<file path="src/rtl/debounce_btn_multi_if.sv">
// rtl/debounce_btn_multi_if.sv - button pins and debounced outputs bundle
interface debounce_btn_multi_if #(
    parameter int N_CH = 4
);
    logic [N_CH-1:0] btn_in;
    logic [N_CH-1:0] level;
    logic [N_CH-1:0] press_tick;
    logic [N_CH-1:0] release_tick;
    logic [N_CH-1:0] long_tick;

    modport master (
        output btn_in,
        input  level,
        input  press_tick,
        input  release_tick,
        input  long_tick
    );

    modport slave (
        input  btn_in,
        output level,
        output press_tick,
        output release_tick,
        output long_tick
    );
endinterface

</file>
<file path="src/rtl/debounce_btn_multi.sv">
// rtl/debounce_btn_multi.sv - multi-channel button debouncer with press/release/long-press ticks
module debounce_btn_multi #(
    parameter int N_CH          = 4,
    parameter int DB_CYCLES     = 1000000,
    parameter int CNT_W         = 20,
    parameter int LONG_CYCLES   = 50000000,
    parameter int REPEAT_EN     = 1,
    parameter int REPEAT_CYCLES = 10000000,
    parameter int HOLD_W        = 26,
    parameter int ACTIVE_LOW    = 0
) (
    input logic                 ckht,
    input logic                 rst_n,
    debounce_btn_multi_if.slave bus
);
    typedef enum logic [1:0] {ZERO, WAIT1, ONE, WAIT0} state_t;

    localparam logic [CNT_W-1:0]  DB_LOAD   = CNT_W'(DB_CYCLES - 1);
    localparam logic [HOLD_W-1:0] LONG_LAST = HOLD_W'(LONG_CYCLES - 1);
    localparam logic [HOLD_W-1:0] REP_LAST  = HOLD_W'(REPEAT_CYCLES - 1);

    logic [N_CH-1:0] pin_pol;
    logic [N_CH-1:0] sync1;
    logic [N_CH-1:0] s;
    logic [N_CH-1:0] level_w;
    logic [N_CH-1:0] press_w;
    logic [N_CH-1:0] release_w;
    logic [N_CH-1:0] long_w;

    // Inverting ahead of the synchroniser keeps the reset value meaning "not pressed".
    assign pin_pol = (ACTIVE_LOW != 0) ? ~bus.btn_in : bus.btn_in;

    always_ff @(posedge ckht or negedge rst_n) begin
        if (!rst_n) begin
            sync1 <= '0;
            s     <= '0;
        end else begin
            sync1 <= pin_pol;
            s     <= sync1;
        end
    end

    for (genvar i = 0; i < N_CH; i++) begin : g_ch
        state_t            state;
        logic [CNT_W-1:0]  cnt;
        logic [HOLD_W-1:0] hold;
        logic              long_done;
        logic              level_q;
        logic              press_q;
        logic              release_q;
        logic              long_q;

        always_ff @(posedge ckht or negedge rst_n) begin
            if (!rst_n) begin
                state     <= ZERO;
                cnt       <= '0;
                hold      <= '0;
                long_done <= 1'b0;
                level_q   <= 1'b0;
                press_q   <= 1'b0;
                release_q <= 1'b0;
                long_q    <= 1'b0;
            end else begin
                press_q   <= 1'b0;
                release_q <= 1'b0;
                long_q    <= 1'b0;
                case (state)
                    ZERO: begin
                        if (s[i]) begin
                            cnt   <= DB_LOAD;
                            state <= WAIT1;
                        end
                    end
                    WAIT1: begin
                        if (!s[i]) begin
                            state <= ZERO;
                        end else if (cnt == '0) begin
                            state     <= ONE;
                            level_q   <= 1'b1;
                            press_q   <= 1'b1;
                            hold      <= '0;
                            long_done <= 1'b0;
                        end else begin
                            cnt <= cnt - 1'b1;
                        end
                    end
                    ONE: begin
                        if (!s[i]) begin
                            cnt   <= DB_LOAD;
                            state <= WAIT0;
                        end else if (!long_done) begin
                            if (hold == LONG_LAST) begin
                                long_q    <= 1'b1;
                                hold      <= '0;
                                long_done <= 1'b1;
                            end else begin
                                hold <= hold + 1'b1;
                            end
                        end else if (REPEAT_EN != 0) begin
                            if (hold == REP_LAST) begin
                                long_q <= 1'b1;
                                hold   <= '0;
                            end else begin
                                hold <= hold + 1'b1;
                            end
                        end
                    end
                    WAIT0: begin
                        // Hold stays frozen here so a release glitch does not advance long-press timing.
                        if (s[i]) begin
                            state <= ONE;
                        end else if (cnt == '0) begin
                            state     <= ZERO;
                            level_q   <= 1'b0;
                            release_q <= 1'b1;
                        end else begin
                            cnt <= cnt - 1'b1;
                        end
                    end
                    default: state <= ZERO;
                endcase
            end
        end

        assign level_w[i]   = level_q;
        assign press_w[i]   = press_q;
        assign release_w[i] = release_q;
        assign long_w[i]    = long_q;
    end

    assign bus.level        = level_w;
    assign bus.press_tick   = press_w;
    assign bus.release_tick = release_w;
    assign bus.long_tick    = long_w;
endmodule
</file>
<file path="src/flat_wrapper.sv">
// flat-port wrapper written by rule: the top's interface ports become plain ports
module debounce_btn_multi_flat 
#(
    parameter int N_CH          = 4,
    parameter int DB_CYCLES     = 1000000,
    parameter int CNT_W         = 20,
    parameter int LONG_CYCLES   = 50000000,
    parameter int REPEAT_EN     = 1,
    parameter int REPEAT_CYCLES = 10000000,
    parameter int HOLD_W        = 26,
    parameter int ACTIVE_LOW    = 0
)
  (ckht, rst_n, bus_btn_in, bus_level, bus_press_tick, bus_release_tick, bus_long_tick);
  debounce_btn_multi_if #(.N_CH(N_CH)) bus_i ();
  input logic ckht;
  input logic rst_n;
  input wire logic [$bits(bus_i.btn_in)-1:0] bus_btn_in;
  output wire logic [$bits(bus_i.level)-1:0] bus_level;
  output wire logic [$bits(bus_i.press_tick)-1:0] bus_press_tick;
  output wire logic [$bits(bus_i.release_tick)-1:0] bus_release_tick;
  output wire logic [$bits(bus_i.long_tick)-1:0] bus_long_tick;
  assign bus_i.btn_in = bus_btn_in;
  assign bus_level = bus_i.level;
  assign bus_press_tick = bus_i.press_tick;
  assign bus_release_tick = bus_i.release_tick;
  assign bus_long_tick = bus_i.long_tick;
  debounce_btn_multi #(.N_CH(N_CH), .DB_CYCLES(DB_CYCLES), .CNT_W(CNT_W), .LONG_CYCLES(LONG_CYCLES), .REPEAT_EN(REPEAT_EN), .REPEAT_CYCLES(REPEAT_CYCLES), .HOLD_W(HOLD_W), .ACTIVE_LOW(ACTIVE_LOW)) u_core (.ckht(ckht), .rst_n(rst_n), .bus(bus_i));
endmodule
</file>
<file path="config.mk">
export PLATFORM = ihp-sg13g2
export DESIGN_NAME = debounce_btn_multi_flat
export DESIGN_NICKNAME = d
export VERILOG_FILES = /design/src/rtl/debounce_btn_multi_if.sv /design/src/rtl/debounce_btn_multi.sv /design/src/flat_wrapper.sv
export SDC_FILE = /design/constraint.sdc
export NUM_CORES = 1
export LEC_CHECK = 0
export ABC_AREA = 1
export BUFFER_PORTS_ARGS = -buffer_cell sg13g2_buf_2
export CAP_MARGIN = 25
export CORE_MARGIN = 20
export CORE_UTILIZATION = 41
export CTS_CLUSTER_SIZE = 7
export DETAILED_ROUTE_END_ITERATION = 16
export MAX_ROUTING_LAYER = Metal4
export PLACE_DENSITY = 0.62
export SYNTH_ARGS = -nofsm -noshare
export SYNTH_HDL_FRONTEND = slang
export SYNTH_SLANG_ARGS = --single-unit
</file>
<file path="constraint.sdc">
create_clock -name ckht -period 1.7 [get_ports ckht]
set_input_delay 0.17 -clock ckht [delete_from_list [all_inputs] [get_ports ckht]]
set_output_delay 0.17 -clock ckht [all_outputs]
set_load 0.005 [all_outputs]
</file>
Word-level counts from Yosys, hierarchy flattened
Cells that the tools add are included.
Widths: inputs -> output; s select.
{"block": "totals", "register_bits": 220, "latchBits": 0, "ramBits": 0, "romBits": 0, "input_bits": 6, "out_inout_bits": 16, "elab_cells": 286, "memories": 0}
{"block": "classes", "add_sub_neg": 8, "multipliers": 0, "div_mod_pow": 0, "order_cmp": 0, "eq_ne": 56, "n_shift": 0, "n_mux": 156, "bitwise_logic": 0, "reduce_logical": 32}
{"operator": "$mux 26", "count": 24}
{"operator": "$mux 20", "count": 20}
{"operator": "$pmux 20 s4", "count": 4}
{"operator": "$pmux 26 s2", "count": 4}
{"operator": "$add 26x1->26 const B", "count": 4}
{"operator": "$eq 26x24->1 const B", "count": 4}
{"operator": "$eq 26x26->1 const B", "count": 4}
{"operator": "$logic_not 20->1", "count": 4}
{"operator": "$sub 20x1->20 const B", "count": 4}
{"operator": "$mux 1", "count": 68}
{"operator": "$mux 2", "count": 24}
{"operator": "$reduce_and 4->1", "count": 12}
{"operator": "$ne 2x1->1 const B", "count": 20}
{"operator": "$pmux 2 s4", "count": 4}
{"operator": "$reduce_and 5->1", "count": 4}
{"operator": "$eq 2x2->1 const B", "count": 8}
{"operator": "$ne 2x2->1 const B", "count": 8}
{"operator": "$pmux 1 s2", "count": 8}
{"operator": "$reduce_bool 2->1", "count": 8}
{"operator": "$ne 3x1->1 const B", "count": 4}
{"operator": "$ne 3x3->1 const B", "count": 4}
{"operator": "$eq 2x1->1 const B", "count": 4}
{"operator": "$logic_not 2->1", "count": 4}

Longest topological paths before layout
Gate-level depths: netlist of the first run.
{"block": "depth", "depth_word": 5, "mapped_depth": 19, "ltp_nobuf": 18}

Worst setup path before layout of the first run
No wires, ideal clock.
{"block": "synth_timing", "path_kind": "register -> register", "from": "reg u_core.g_ch[1].cnt[1]", "to": "reg u_core.g_ch[1].hold[25]", "setup_ns": 0.118, "t_arrival_ns": 1.780, "required_time_ns": 1.582, "path_slack_ns": -0.198, "stages_incl_launch_ff": 19, "path_buffers": 3, "synth_period_minus_slack_ns": 1.898, "path_cell_list": "dfrbpq_1 -> nor2_2 -> nand2_2 -> nor2_2 -> nand2_2 -> nor3_2 -> nand4_1 -> nor3_2 -> nand3_1 -> nor2_2 -> nand2_2 -> nor2b_2 -> nand3_1 -> buf_4 -> nand2_2 -> buf_8 -> buf_16 -> nand3_1 -> nand2_1"}
{"block": "synth_via", "elab_chain_cells": 3}
{"item": "start: declaration", "line_no": "debounce_btn_multi.sv:45", "rtl": "logic [CNT_W-1:0] cnt;"}
{"item": "start signal: assignment", "line_no": "debounce_btn_multi.sv:84", "rtl": "cnt <= cnt - 1'b1;"}
{"item": "start signal: assignment", "line_no": "debounce_btn_multi.sv:117", "rtl": "cnt <= cnt - 1'b1;"}
{"item": "$logic_not 20->1", "line_no": "debounce_btn_multi.sv:77", "rtl": "end else if (cnt == '0) begin"}
{"item": "$ne 2x1->1 (no source line)"}
{"item": "$reduce_and 4->1 (no source line)"}
{"item": "end signal: assignment", "line_no": "debounce_btn_multi.sv:97", "rtl": "hold <= hold + 1'b1;"}
{"item": "end signal: assignment", "line_no": "debounce_btn_multi.sv:104", "rtl": "hold <= hold + 1'b1;"}
{"item": "end: declaration", "line_no": "debounce_btn_multi.sv:46", "rtl": "logic [HOLD_W-1:0] hold;"}
No other way between the ends.
A chain may end at the register's enable or synchronous reset.

Final worst setup path of the first run
{"block": "layout_timing", "from": "reg u_core.g_ch[1].cnt[1]", "to": "reg u_core.g_ch[1].cnt[18]"}
{"block": "layout_via", "elab_chain_cells": 4, "elab_cells_between_ends": 6, "cone_classes": "add/sub (1); mux (4); reduce/logical (1)"}
{"item": "$sub 20x1->20 / $logic_not 20->1 (equally long branches)"}
{"item": "$mux 20 *", "line_no": "debounce_btn_multi.sv:77, debounce_btn_multi.sv:112"}
{"item": "$mux 20 (on tied branches)", "line_no": "debounce_btn_multi.sv:110, debounce_btn_multi.sv:75"}
{"item": "$pmux 20 s4 *", "line_no": "debounce_btn_multi.sv:67", "rtl": "case (state)"}
Mark *: on every way between the ends. The rest lies on a longest branch, timed or not. The select of a mux whose other input is x is not followed.

==> results of run 1 <==
-- synth_stat cells, types with 4 or more instances --
cell | instances | area, um^2
nor3_1 | 77 | 699
xnor2_1 | 5 | 72.6
nand2_1 | 182 | 1320
nor2_1 | 151 | 1100
a22oi_1 | 20 | 217
dfrbpq_1 | 220 | 10800
nand2_2 | 8 | 87.1
buf_2 | 12 | 109
nand3_1 | 57 | 517
and2_1 | 11 | 99.8
inv_1 | 223 | 1210
a21o_1 | 12 | 152
nor2b_2 | 4 | 50.8
o21ai_1 | 140 | 1270
buf_1 | 32 | 232
nor2b_1 | 19 | 172
nor3_2 | 15 | 245
a21oi_1 | 92 | 835
nor2_2 | 13 | 142
nand3b_1 | 10 | 127
buf_8 | 7 | 165
nand4_1 | 36 | 392
nand2b_1 | 19 | 172
nor4_1 | 17 | 185
and3_1 | 5 | 63.5
buf_4 | 5 | 72.6
-- cell families after synthesis --
kind of cell | synth area share (%)
simple gates | 26.0
buf+inv | 9.01
compound gates | 12.2
flops | 52.1
xor+xnor | 0.561
mux | 0.0877
-- metrics by stage --
step | cell area [um^2] | hold slack (ps) | power (mW) | std cells | TNS, ps
final | 27300 | 159 | 12.2 | 1840 | -12350
after global routing | 27300 | 132 | 12.5 | 1840 | -40440
after CTS | 26000 | 143 | 12.2 | 1823 | -5420
after detailed placement | 22800 | 184 | 7.35 | 1648 | -11410
after global placement | 22800 | 184 | 7.35 | 1648 | -5540
after floorplan | 21100 | 184 | 7.19 | 1405 | -7920
-- state kept, by name, summed over array words and instances, names as in the netlist --
| signal | cells |
|---|---|
| u_core.g_ch.hold | 104 |
| u_core.g_ch.cnt | 80 |
| u_core.g_ch.state | 8 |
| u_core.g_ch.level_q | 4 |
| u_core.g_ch.long_done | 4 |
| u_core.g_ch.long_q | 4 |
| u_core.g_ch.press_q | 4 |
| u_core.g_ch.release_q | 4 |
| u_core.s | 4 |
| u_core.sync1 | 4 |
-- how the worst max path moves through the flow --
stage	start	endpoint	slack [ps]	cells past startpoint
floorplan	u_core.g_ch[1].cnt[1]$_DFFE_PN0P_	u_core.g_ch[1].hold[25]$_DFFE_PN0P_	-200	18
global placement	u_core.g_ch[1].cnt[1]$_DFFE_PN0P_	u_core.g_ch[1].hold[21]$_DFFE_PN0P_	-150	16
detailed placement	u_core.g_ch[1].cnt[1]$_DFFE_PN0P_	u_core.g_ch[1].hold[21]$_DFFE_PN0P_	-170	16
CTS	u_core.g_ch[1].cnt[1]$_DFFE_PN0P_	u_core.g_ch[1].hold[6]$_DFFE_PN0P_	-130	17
global route	u_core.g_ch[1].cnt[1]$_DFFE_PN0P_	u_core.g_ch[1].cnt[13]$_DFFE_PN0P_	-340	17
finish	u_core.g_ch[1].cnt[1]$_DFFE_PN0P_	u_core.g_ch[1].cnt[18]$_DFFE_PN0P_	-180	16
-- final cells by class --
type | count | area [um^2] | area share [%]
clock buffer | 53 | 1750 | 6.41
clock inverter | 1 | 10.9 | 0.0398
inverter | 226 | 1300 | 4.78
multi-input combinational | 902 | 8890 | 32.5
sequential | 220 | 10800 | 39.5
timing repair buffer | 438 | 4560 | 16.7
-- repair_timing --
item / 4_1_cts / 5_1_grt
hold buffers: 4 / 0
setup buffers: 120 / 54
setup endpoints to repair: 167 / 203
endpoints found under the hold margin: 4 / 0
gates resized for setup: 73 / 216
pin swaps: 33 / 77
-- power by group through the flow --
| stage | clock network [mW] | logic (mW) | registers (mW) |
|---|---|---|---|
| 2_1_floorplan | 0 | 0.134 | 7.06 |
| 3_3_place_gp | 0 | 0.290 | 7.06 |
| 3_5_place_dp | 0 | 0.294 | 7.06 |
| 4_1_cts | 4.86 | 0.314 | 7.01 |
| 5_1_grt | 5.08 | 0.397 | 7.01 |
| 6_report | 4.78 | 0.359 | 7.01 |
-- metal layers --
metal / up-vias / wire length [um] / global-route usage, %
Metal4: 0 / 1040 / 0.0372
Metal3: 219 / 15700 / 11.0
Metal1: 5643 / - / -
Metal2: 4694 / 20800 / 17.3
Metal5: - / 0 / -
==> impl_summary.log, run 1 <==
INFO  metric clockPowerShare = approximately 39%
INFO  metric synth_cell_type_count = 34
INFO  metric core_area = between 0.04 and 0.05 mm^2
INFO  metric timing.reg2reg.setup_slack = -180 ps
INFO  metric fillCellCount = between 2k and 3k
INFO  metric n_antenna_cell = 0
INFO  metric placement.io_buffers = 21
INFO  metric avgViaCountPerCell = ~5.7
INFO  metric start_kind = flop
INFO  metric tap_cells = 0
INFO  metric worst_r2r_startpoint = u_core.g_ch[1].cnt[1]$_DFFE_PN0P_
INFO  metric finalHoldViolCount = 0
INFO  metric cts_buffers = 41
INFO  metric floorplan.initialDensity = between 40 and 50%
INFO  metric ant_nets = 0
INFO  metric clk_root_buffer_cell = buf_8
INFO  metric cp_num_buf_inv = 2
INFO  metric worst_slew_pin_tran = 299 ps
INFO  metric ioPinCount = 22
INFO  metric max_freq = 533 MHz
INFO  metric final.period_utilization = 110%
INFO  metric maximum_vdd_ir_drop = approximately 0.0069 V
INFO  metric tritoncts = done
INFO  metric route.final.wire_length = approximately 38000 um
INFO  metric drv.max_cap_violation_count = 0
INFO  metric netlist_area_pre_place = just over 0.02 mm^2
INFO  metric critical_path_arrival = just over 2000 ps
INFO  metric p_sw_share = between 10% and 20%
INFO  metric worst_setup_hold_path_clk_slew = 20 ps
INFO  metric r2r.worst_path.cells = 16
INFO  metric final_common_cell = buf_1
INFO  metric clk_latency = 290 ps
INFO  metric routed_wire_length_per_instance = 20.4 um
INFO  metric finalSetupViolations = around 140
INFO  metric fanout_violations = 0
INFO  metric grtUsageTotal = 9.58%
INFO  metric crit_slowest_cell = dfrbpq_2
INFO  metric min_path_type = primary input to async pin
INFO  metric synth_warnings = 1
INFO  metric cts.sink_count = 220
INFO  metric post_route_cells_drive_above_1_share = 23.3%
INFO  metric globalRoute.totalOverflow = 0
INFO  metric initialDrtViolationCount = approximately 530
INFO  metric layout_common_cells = buf_1, dfrbpq_1, inv_1
INFO  metric clk_path_buf_depth = 3
INFO  metric pin_count_of_the_biggest_net_entering_global_routing = 9
INFO  metric fin_crit = approximately 1900 ps
INFO  metric first_global_vias = ~11k
INFO  metric area_growth_syn_to_layout = 32.1%
INFO  metric mappedNetlistNets = between 1k and 1.5k
INFO  metric syn_area_per_cell = about 15 um^2
INFO  metric ys.flop_type = dfrbpq_1
INFO  metric ys_seq_elements = between 200 and 250
INFO  metric worst_setup_path_end_kind = flop
INFO  metric antenna_found_initial = 0
INFO  metric dieWidth = 265 um
INFO  metric drt_pre_antenna_iters = 5
INFO  metric finClkSkew = approximately 8.3 ps
INFO  metric worst_endpoint_required_time = about 1900 ps
INFO  metric layout_nets = between 1.5k and 2k
INFO  metric synth_seq_area_share = 52.1%
INFO  metric level_count_of_the_clock_h_tree = 3
INFO  metric global_route_wire_length_before_repair = 61000 um
INFO  metric worstPathCellList = nor2_2, nand2_2, nor2_2, nand2_2, nor3_2, nand4_1, nor3_2, nand3_1, nor2_2, nand2_2, nor2b_2, buf_2, nand2_2, nand2_2, buf_1, mux2_1
INFO  metric preCtsSetupSlack = -174 ps
INFO  metric total_leakage_power = 1550 nW
INFO  metric failed_checks = setup timing
INFO  metric maxSlewViolCount = 0
INFO  metric slowest_delay = 180 ps
INFO  metric regToRegEndpoint = u_core.g_ch[1].cnt[18]$_DFFE_PN0P_
INFO  metric row_count = 58
INFO  metric detailedPlacementHpwl = approximately 26000 um
INFO  metric pwr-share-comb = under 10%
INFO  metric finalWeightedCongestion = approximately 0.57
INFO  metric switchingPower = about 1.8 mW
INFO  metric routed-via-count = around 11k
INFO  metric crit_fanout = 6
INFO  metric postLayoutCoreUtil = between 50% and 60%
INFO  metric unrepaired_setup_endpoints_after_global_routing = true
INFO  metric design.die.area = 0.0700 mm^2
INFO  metric remaining_drcs = 0
INFO  metric seq_power_share = 57.7%
INFO  metric run_status = finished, violations left
INFO  metric cell_internal_pwr = just over 10 mW
INFO  metric timing.max_slew.rel_slack = roughly 88%
INFO  metric cpLargestDelayFamily = simple AND/OR/NAND/NOR gates
INFO  metric critPathMostFrequentCell = nand2_2
INFO  metric power_density = between 400 and 500 mW/mm^2
INFO  metric syn-instance-count = between 1k and 1.5k
INFO  metric fin_ws = -177 ps
INFO  metric critical_path_class = flop to flop
INFO  metric fp.dieH = around 260 um
Power figures use the tool's default switching activity.
==> run 2: changes to the inputs <==
--- a/config.mk
+++ b/config.mk
@@ -12,6 +12,7 @@
 export CORE_UTILIZATION = 41
 export CTS_CLUSTER_SIZE = 7
 export DETAILED_ROUTE_END_ITERATION = 16
+export GPL_TIMING_DRIVEN = 0
 export MAX_ROUTING_LAYER = Metal4
 export PLACE_DENSITY = 0.62
 export SYNTH_ARGS = -nofsm -noshare
==> run 2 against run 1 <==
  * The run still ends with setup timing unresolved
  * Power rose by 0.79%
  * Sequential cell count did not move
  * Sequential power barely moved
  * Setup slack got worse by 310 ps
  * Critical path type unchanged
==> impl_summary.log, run 2 (same netlist as run 1, synthesis figures left out) <==
INFO  metric finalWeightedCongestion = 0.569 (unchanged)
INFO  metric layout.cells.non_filler = 1932 (+5.0%)
INFO  metric worst_r2r_startpoint = u_core.g_ch[3].cnt[7]$_DFFE_PN0P_
INFO  metric fin_ws = -483 ps (-306 ps)
INFO  metric timing.max_slew.rel_slack = 87.7% (-0.33 points)
INFO  metric worst_setup_path_end_kind = flop
INFO  metric maximum_vdd_ir_drop = 0.0144 V (+110%)
INFO  metric max_freq = 458 MHz (-14%)
INFO  metric worstPathCellList = inv_2, nand4_1, nor2b_2, buf_1, nand4_1, buf_2, nor3_2, buf_2, nand4_1, nor2_2, buf_1, nand3_1, buf_2, nand2_2, buf_16, buf_1, nand2b_1, buf_1, inv_2, nor2_1, nor3_2
INFO  metric route.final.wire_length = 44200 um (+18%)
INFO  metric crit_slowest_cell = dfrbpq_2
INFO  metric fin_crit = 2180 ps (+306 ps)
INFO  metric post_route_cells_drive_above_1_share = 25.2% (+1.8 points)
INFO  metric area_growth_syn_to_layout = 41.4%
INFO  metric pin_count_of_the_biggest_net_entering_global_routing = 9 (unchanged)
INFO  metric worst_hold_path.endpoint = u_core.s[0]$_DFF_PN0_
INFO  metric unrepaired_setup_endpoints_after_global_routing = true
INFO  metric run_status = finished, violations left
INFO  metric failed_checks = setup timing
INFO  metric hold_slack = 193 ps (+34.0 ps)
INFO  metric level_count_of_the_clock_h_tree = 3 (unchanged)
INFO  metric antenna_found_initial = 0 (unchanged)
INFO  metric cts_buffers = 41 (unchanged)
INFO  metric critPathMostFrequentCell = buf_1
INFO  metric detailedPlacementHpwl = 25400 um (-0.91%)
INFO  metric finClkSkew = 7.36 ps (-0.978 ps)
INFO  metric layout_common_cells = buf_1, dfrbpq_1, inv_1
INFO  metric floorplan.initialDensity = 42.1% (unchanged)
INFO  metric regToRegEndpoint = u_core.g_ch[3].hold[12]$_DFFE_PN0P_
INFO  metric total_leakage_power = 1500 nW (-3.4%)
INFO  metric design.die.area = 0.0700 mm^2 (unchanged)
INFO  metric tap_cells = 0 (unchanged)
INFO  metric layout_top_registers = u_core.g_ch.hold (104), u_core.g_ch.cnt (80), u_core.g_ch.state (8)
INFO  metric finalSetupViolations = 193 (+36%)
INFO  metric placement.io_buffers = 21 (unchanged)
INFO  metric cts.sink_count = 220 (unchanged)
INFO  metric drt_pre_antenna_iters = 5 (unchanged)
INFO  metric avgViaCountPerCell = 5.95 (+3.8%)
INFO  metric worst_endpoint_required_time = 1870 ps (about the same)
INFO  metric worst_setup_hold_path_clk_slew = 20 ps (about the same)
INFO  metric worst_setup_path_startpoint = u_core.g_ch[3].cnt[7]$_DFFE_PN0P_
INFO  metric drv.max_cap_violation_count = 0 (unchanged)
INFO  metric tritoncts = done
INFO  metric remaining_drcs = 0 (unchanged)
INFO  metric row_count = 58 (unchanged)
INFO  metric global_route_wire_length_before_repair = 69600 um (+14%)
INFO  metric worst_hold_path.num_cells = 0
INFO  metric fillCellCount = 2456 (-8.5%)
INFO  metric ioPinCount = 22 (unchanged)
INFO  metric grtUsageTotal = 11.1% (+1.6 points)
INFO  metric ant_nets = 0 (unchanged)
INFO  metric critical_path_arrival = 2350 ps (+310 ps)
INFO  metric regMostFlops = u_core.g_ch.hold
INFO  metric slowest_delay = 180 ps (about the same)
INFO  metric power_density = 419 mW/mm^2 (-5.9%)
INFO  metric min_path_type = flop to flop
INFO  metric globalRoute.totalOverflow = 0 (unchanged)
INFO  metric worst_slew_pin_tran = 307 ps (+8.32 ps)
INFO  metric clk_root_buffer_cell = buf_8
INFO  metric hold_path.startpoint = u_core.sync1[0]$_DFF_PN0_
INFO  metric timing.reg2reg.setup_slack = -480 ps (-310 ps)
INFO  metric clk_latency = 290 ps (about the same)
INFO  metric finalHoldViolCount = 0 (unchanged)
INFO  metric max_ffs_per_register = 104 (unchanged)
INFO  metric routed-via-count = 11.5k (+8.9%)
INFO  metric routed_wire_length_per_instance = 22.9 um (+12%)
INFO  metric start_kind = flop
INFO  metric crit_fanout = 8 (+2)
INFO  metric layout.cell_area.non_filler = 0.0293 mm^2 (+7.1%)
INFO  metric clk_path_buf_depth = 3 (unchanged)
INFO  metric placedInstanceArea = 0.0218 mm^2 (-4.5%)
INFO  metric n_antenna_cell = 0 (unchanged)
INFO  metric core_area = 0.0491 mm^2 (unchanged)
INFO  metric fp.dieH = 265 um (unchanged)
INFO  metric fanout_violations = 0 (unchanged)
INFO  metric first_global_vias = 11.4k (+5.9%)
INFO  metric layout_nets = 1927 (+5.0%)
INFO  metric final_common_cell = buf_1
INFO  metric r2r.worst_path.cells = 21 (+5)
INFO  metric dieWidth = 265 um (unchanged)
INFO  metric critical_path_class = flop to flop
INFO  metric maxSlewViolCount = 0 (unchanged)
INFO  metric finalPower = 12.2 mW (+0.79%)
INFO  metric final.period_utilization = 128% (+18 points)
INFO  metric initialDrtViolationCount = 635 (+19%)
INFO  metric place.detailed.instances = 1497 (-9.2%)
-- run 2: layer usage --
metal / up-vias / global-route usage [%] / wire (um)
Metal4: 0 / 0.527 / 2300
Metal5: - / - / 0
Metal2: 5240 / 21.1 / 24500
Metal3: 422 / 11.6 / 17400
Metal1: 5838 / - / -
-- run 2: final cells by class --
| class | instances | area [um^2] | area share [%] |
|---|---|---|---|
| timing repair buffer | 480 | 5430 | 18.6 |
| clock inverter | 1 | 10.9 | 0.0372 |
| inverter | 226 | 1360 | 4.65 |
| sequential | 220 | 10800 | 36.9 |
| multi-input combinational | 902 | 9000 | 30.8 |
| buffer | 50 | 894 | 3.06 |
| clock buffer | 53 | 1750 | 5.98 |
-- run 2: what timing repair did --
item / in CTS / in global routing
endpoints found under the hold margin: 4 / 0
cloned: 0 / 0
hold buffers: 4 / 0
setup endpoints to repair: 192 / 205
pin swaps: 97 / 117
gates resized for setup: 248 / 186
setup buffers: 424 / 124
-- run 2: worst max-delay path by stage --
stage / end / slack [ps] / depth (start not counted)
after global placement: u_core.g_ch[0].hold[9]$_DFFE_PN0P_ / -1500 / 1
after CTS: u_core.g_ch[1].hold[20]$_DFFE_PN0P_ / -410 / 19
after detailed placement: u_core.g_ch[0].hold[18]$_DFFE_PN0P_ / -970 / 20
final: u_core.g_ch[3].hold[12]$_DFFE_PN0P_ / -480 / 21
after global routing: u_core.g_ch[3].hold[12]$_DFFE_PN0P_ / -640 / 21
after floorplan: u_core.g_ch[1].hold[25]$_DFFE_PN0P_ / -200 / 18
-- run 2: where the power goes --
part	switching [mW]	internal [mW]	total [mW]
clock network	1.61	3.20	4.81
registers	0.0325	6.98	7.01
logic	0.239	0.190	0.429
total	1.88	10.4	12.2
-- run 2: critical path: cells and delay by family, from the launching register on --
kind	cells	cell delay [ps]
flops	1	180
buf+inv	10	810
simple gates	11	1060
-- run 2: through the flow --
stage | TNS [ps] | util, % | setup slack, ps
final | -47870 | 59.5 | -483
after global routing | -79140 | 59.5 | -641
after CTS | -39480 | 57.2 | -413
after detailed placement | -99070 | 44.4 | -974
after global placement | -360620 | 43.3 | -1500
after floorplan | -7920 | - | -197
==> run 3: changes to the inputs <==
--- a/config.mk
+++ b/config.mk
@@ -6,9 +6,10 @@
 export NUM_CORES = 1
 export LEC_CHECK = 0
 export ABC_AREA = 1
+export ABC_CLOCK_PERIOD_IN_PS = 1700
 export BUFFER_PORTS_ARGS = -buffer_cell sg13g2_buf_2
 export CAP_MARGIN = 25
-export CORE_MARGIN = 20
+export CORE_MARGIN = 22
 export CORE_UTILIZATION = 41
 export CTS_CLUSTER_SIZE = 7
 export DETAILED_ROUTE_END_ITERATION = 16
==> run 3 against run 2 <==
  * The flow still finishes with violations (setup timing)
  * Non-clock buffer count decreased by 7
  * Combinational power rose by 5.4%
  * Utilization fell by 1.2 points
  * Sequential power about the same
  * Clock-buffer cell count decreased by 3
  * Register-to-register slack improved by 120 ps
  * Sequential share of layout area rose by 0.097 points
  * Die area up 3.0%
  * Clock skew is 1.7 ps higher
  * Via count shrank 0.16%
  * Cell area fell by 0.28%
  * Setup slack better by 120 ps
  * Largest cell class unchanged
  * Highest routed layer unchanged
==> impl_summary.log, run 3 (same netlist as run 1, synthesis figures left out) <==
INFO  metric fin_ws = -358 ps (+125 ps)
INFO  metric row_count = 59 (+1.7%)
INFO  metric global_route_wire_length_before_repair = 70900 um (+1.9%)
INFO  metric floorplan.initialDensity = 41.4% (-0.71 points)
INFO  metric critical_path_arrival = 2220 ps (-130 ps)
INFO  metric initialDrtViolationCount = 710 (+12%)
INFO  metric cts_buffers = 41 (unchanged)
INFO  metric finalSetupViolations = 193 (unchanged)
INFO  metric fp.dieH = 269 um (+1.5%)
INFO  metric drt_pre_antenna_iters = 4 (-1)
INFO  metric worst_endpoint_required_time = 1860 ps (about the same)
INFO  metric fanout_violations = 0 (unchanged)
INFO  metric worst_setup_path_end_kind = flop
INFO  metric ant_nets = 0 (unchanged)
INFO  metric remaining_drcs = 0 (unchanged)
INFO  metric route.final.wire_length = 44500 um (+0.74%)
INFO  metric post_route_cells_drive_above_1_share = 24.3% (-0.81 points)
INFO  metric finalWeightedCongestion = 0.590 (+3.6%)
INFO  metric regMostFlops = u_core.g_ch.hold
INFO  metric fillCellCount = 2551 (+3.9%)
INFO  metric critical_path_class = flop to flop
INFO  metric worst_setup_hold_path_clk_slew = 20 ps (about the same)
INFO  metric area_growth_syn_to_layout = 41.0%
INFO  metric level_count_of_the_clock_h_tree = 3 (unchanged)
INFO  metric preCtsSetupSlack = -1040 ps (-61.0 ps)
INFO  metric finalPower = 12.3 mW (+0.25%)
INFO  metric routed-via-count = 11.5k (-0.16%)
INFO  metric power_density = 421 mW/mm^2 (+0.53%)
INFO  metric worst_r2r_startpoint = u_core.g_ch[3].cnt[7]$_DFFE_PN0P_
INFO  metric crit_fanout = 8 (unchanged)
INFO  metric drv.max_cap_violation_count = 0 (unchanged)
INFO  metric layout.cells.non_filler = 1922 (-0.52%)
INFO  metric routed_wire_length_per_instance = 23.2 um (+1.3%)
INFO  metric start_kind = flop
INFO  metric max_ffs_per_register = 104 (unchanged)
INFO  metric clk_root_buffer_cell = buf_8
INFO  metric cts.sink_count = 220 (unchanged)
INFO  metric antenna_found_initial = 0 (unchanged)
INFO  metric worst_hold_path.endpoint = u_core.s[2]$_DFF_PN0_
INFO  metric layout_common_cells = buf_1, dfrbpq_1, inv_1
INFO  metric design.die.area = 0.0722 mm^2 (+3.0%)
INFO  metric pin_count_of_the_biggest_net_entering_global_routing = 9 (unchanged)
INFO  metric timing.max_slew.rel_slack = 89.6% (+1.9 points)
INFO  metric globalRoute.totalOverflow = 0 (unchanged)
INFO  metric tritoncts = done
INFO  metric dieWidth = 269 um (+1.5%)
INFO  metric core_area = 0.0500 mm^2 (+1.7%)
INFO  metric failed_checks = setup timing
INFO  metric grtUsageTotal = 11.0% (-0.17 points)
INFO  metric crit_slowest_cell = nand4_1
INFO  metric total_leakage_power = 1550 nW (+3.5%)
INFO  metric layout_top_registers = u_core.g_ch.hold (104), u_core.g_ch.cnt (80), u_core.g_ch.state (8)
INFO  metric finalHoldViolCount = 0 (unchanged)
INFO  metric final.period_utilization = 121% (-7.3 points)
INFO  metric layout_nets = 1920 (-0.36%)
INFO  metric hold_path.startpoint = u_core.sync1[2]$_DFF_PN0_
INFO  metric regToRegEndpoint = u_core.g_ch[3].hold[5]$_DFFE_PN0P_
INFO  metric n_antenna_cell = 0 (unchanged)
INFO  metric avgViaCountPerCell = 5.97 (+0.36%)
INFO  metric timing.reg2reg.setup_slack = -360 ps (+120 ps)
INFO  metric worst_slew_pin_tran = 260 ps (-47.5 ps)
INFO  metric worstPathCellList = inv_2, nand4_1, nor2b_1, nand4_1, buf_1, nor3_2, nand4_1, nor2_2, buf_1, nand3_1, buf_2, nand2_2, buf_16, buf_1, nand2b_1, nor2_2, nor2_2, nor3_2
INFO  metric detailedPlacementHpwl = 25700 um (+1.4%)
INFO  metric ioPinCount = 22 (unchanged)
INFO  metric worst_hold_path.num_cells = 0 (unchanged)
INFO  metric min_path_type = flop to flop
INFO  metric r2r.worst_path.cells = 18 (-14%)
INFO  metric clk_latency = 290 ps (about the same)
INFO  metric hold_slack = 184 ps (-9.72 ps)
INFO  metric final_common_cell = buf_1
INFO  metric place.detailed.instances = 1496 (-0.067%)
INFO  metric tap_cells = 0 (unchanged)
INFO  metric max_freq = 486 MHz (+6.1%)
INFO  metric run_status = finished, violations left
INFO  metric unrepaired_setup_endpoints_after_global_routing = true
INFO  metric maximum_vdd_ir_drop = 0.0146 V (+1.7%)
INFO  metric finClkSkew = 9.07 ps (+1.71 ps)
INFO  metric slowest_delay = 200 ps (+20 ps)
INFO  metric fin_crit = 2060 ps (-125 ps)
INFO  metric clk_path_buf_depth = 3 (unchanged)
INFO  metric first_global_vias = 11.3k (-0.39%)
INFO  metric maxSlewViolCount = 0 (unchanged)
INFO  metric placement.io_buffers = 21 (unchanged)
==> run 3: changes by cell type in the layout (fill, tap and decap cells not counted), moves of 2 or more <==
cell,change
inv_1,-2
nand2_2,-11
a21oi_1,+3
buf_1,-10
nor2_2,-5
nand2_1,+11
a21oi_2,-3
inv_4,+3
nor2_1,+5
buf_16,+2
buf_4,-2
==> run 3: stage by stage <==
step	util [%]	cell area [um^2]	setup TNS, ps
floorplan	-	21100	-7920
global placement	42.6	21300	-359680
detailed placement	43.6	21800	-100550
CTS	55.9	27900	-27370
global route	58.4	29200	-71500
finish	58.4	29200	-43560
==> run 3: area by class of cell <==
class / instances / area [um^2] / area share [%]
Clock buffer: 50 / 1730 / 5.93
Buffer: 51 / 925 / 3.17
Clock inverter: 1 / 10.9 / 0.0373
Timing Repair Buffer: 472 / 5400 / 18.5
Sequential cell: 220 / 10800 / 37.0
Multi-Input combinational cell: 902 / 8930 / 30.6
Inverter: 226 / 1380 / 4.71
==> run 3: power breakdown <==
| group | switching [mW] | internal, mW |
|---|---|---|
| registers | 0.0319 | 6.98 |
| logic | 0.248 | 0.204 |
| clock network | 1.64 | 3.18 |
==> run 3: repair_timing <==
item / 4_1_cts / 5_1_grt
endpoints found under the hold margin: 4 / 0
resized for setup: 278 / 152
setup buffers: 368 / 160
setup endpoints to repair: 193 / 203
hold buffers: 4 / 0
pin swaps: 111 / 110
==> run 3: worst max path at each step <==
stage	slack [ps]	from	cells past startpoint	to
after CTS	-340	u_core.g_ch[1].cnt[0]$_DFFE_PN0P_	19	u_core.g_ch[1].hold[20]$_DFFE_PN0P_
after floorplan	-200	u_core.g_ch[1].cnt[1]$_DFFE_PN0P_	18	u_core.g_ch[1].hold[25]$_DFFE_PN0P_
after global placement	-1500	rst_n	1	u_core.g_ch[2].hold[2]$_DFFE_PN0P_
after global routing	-510	u_core.g_ch[1].cnt[1]$_DFFE_PN0P_	21	u_core.g_ch[1].cnt[15]$_DFFE_PN0P_
final	-360	u_core.g_ch[3].cnt[7]$_DFFE_PN0P_	18	u_core.g_ch[3].hold[5]$_DFFE_PN0P_
after detailed placement	-1040	u_core.g_ch[0].cnt[1]$_DFFE_PN0P_	20	u_core.g_ch[0].hold[23]$_DFFE_PN0P_
==> run 3: worst max-delay path: cells and delay by family (launching register included) <==
kind,cells,cell delay [ps]
flops,1,180
simple gates,12,1250
buf+inv,6,500
==> run 3: per-layer routing <==
layer   vias to the layer above  share of wire [%]  track usage (%)  routed length, um
Metal1                     5807                  -                -                  -
Metal2                     5203                 55             20.9              24300
Metal3                      472                 39             11.4              17400
Metal4                        0                6.2            0.545               2780
Metal5                        -                  0                -                  0
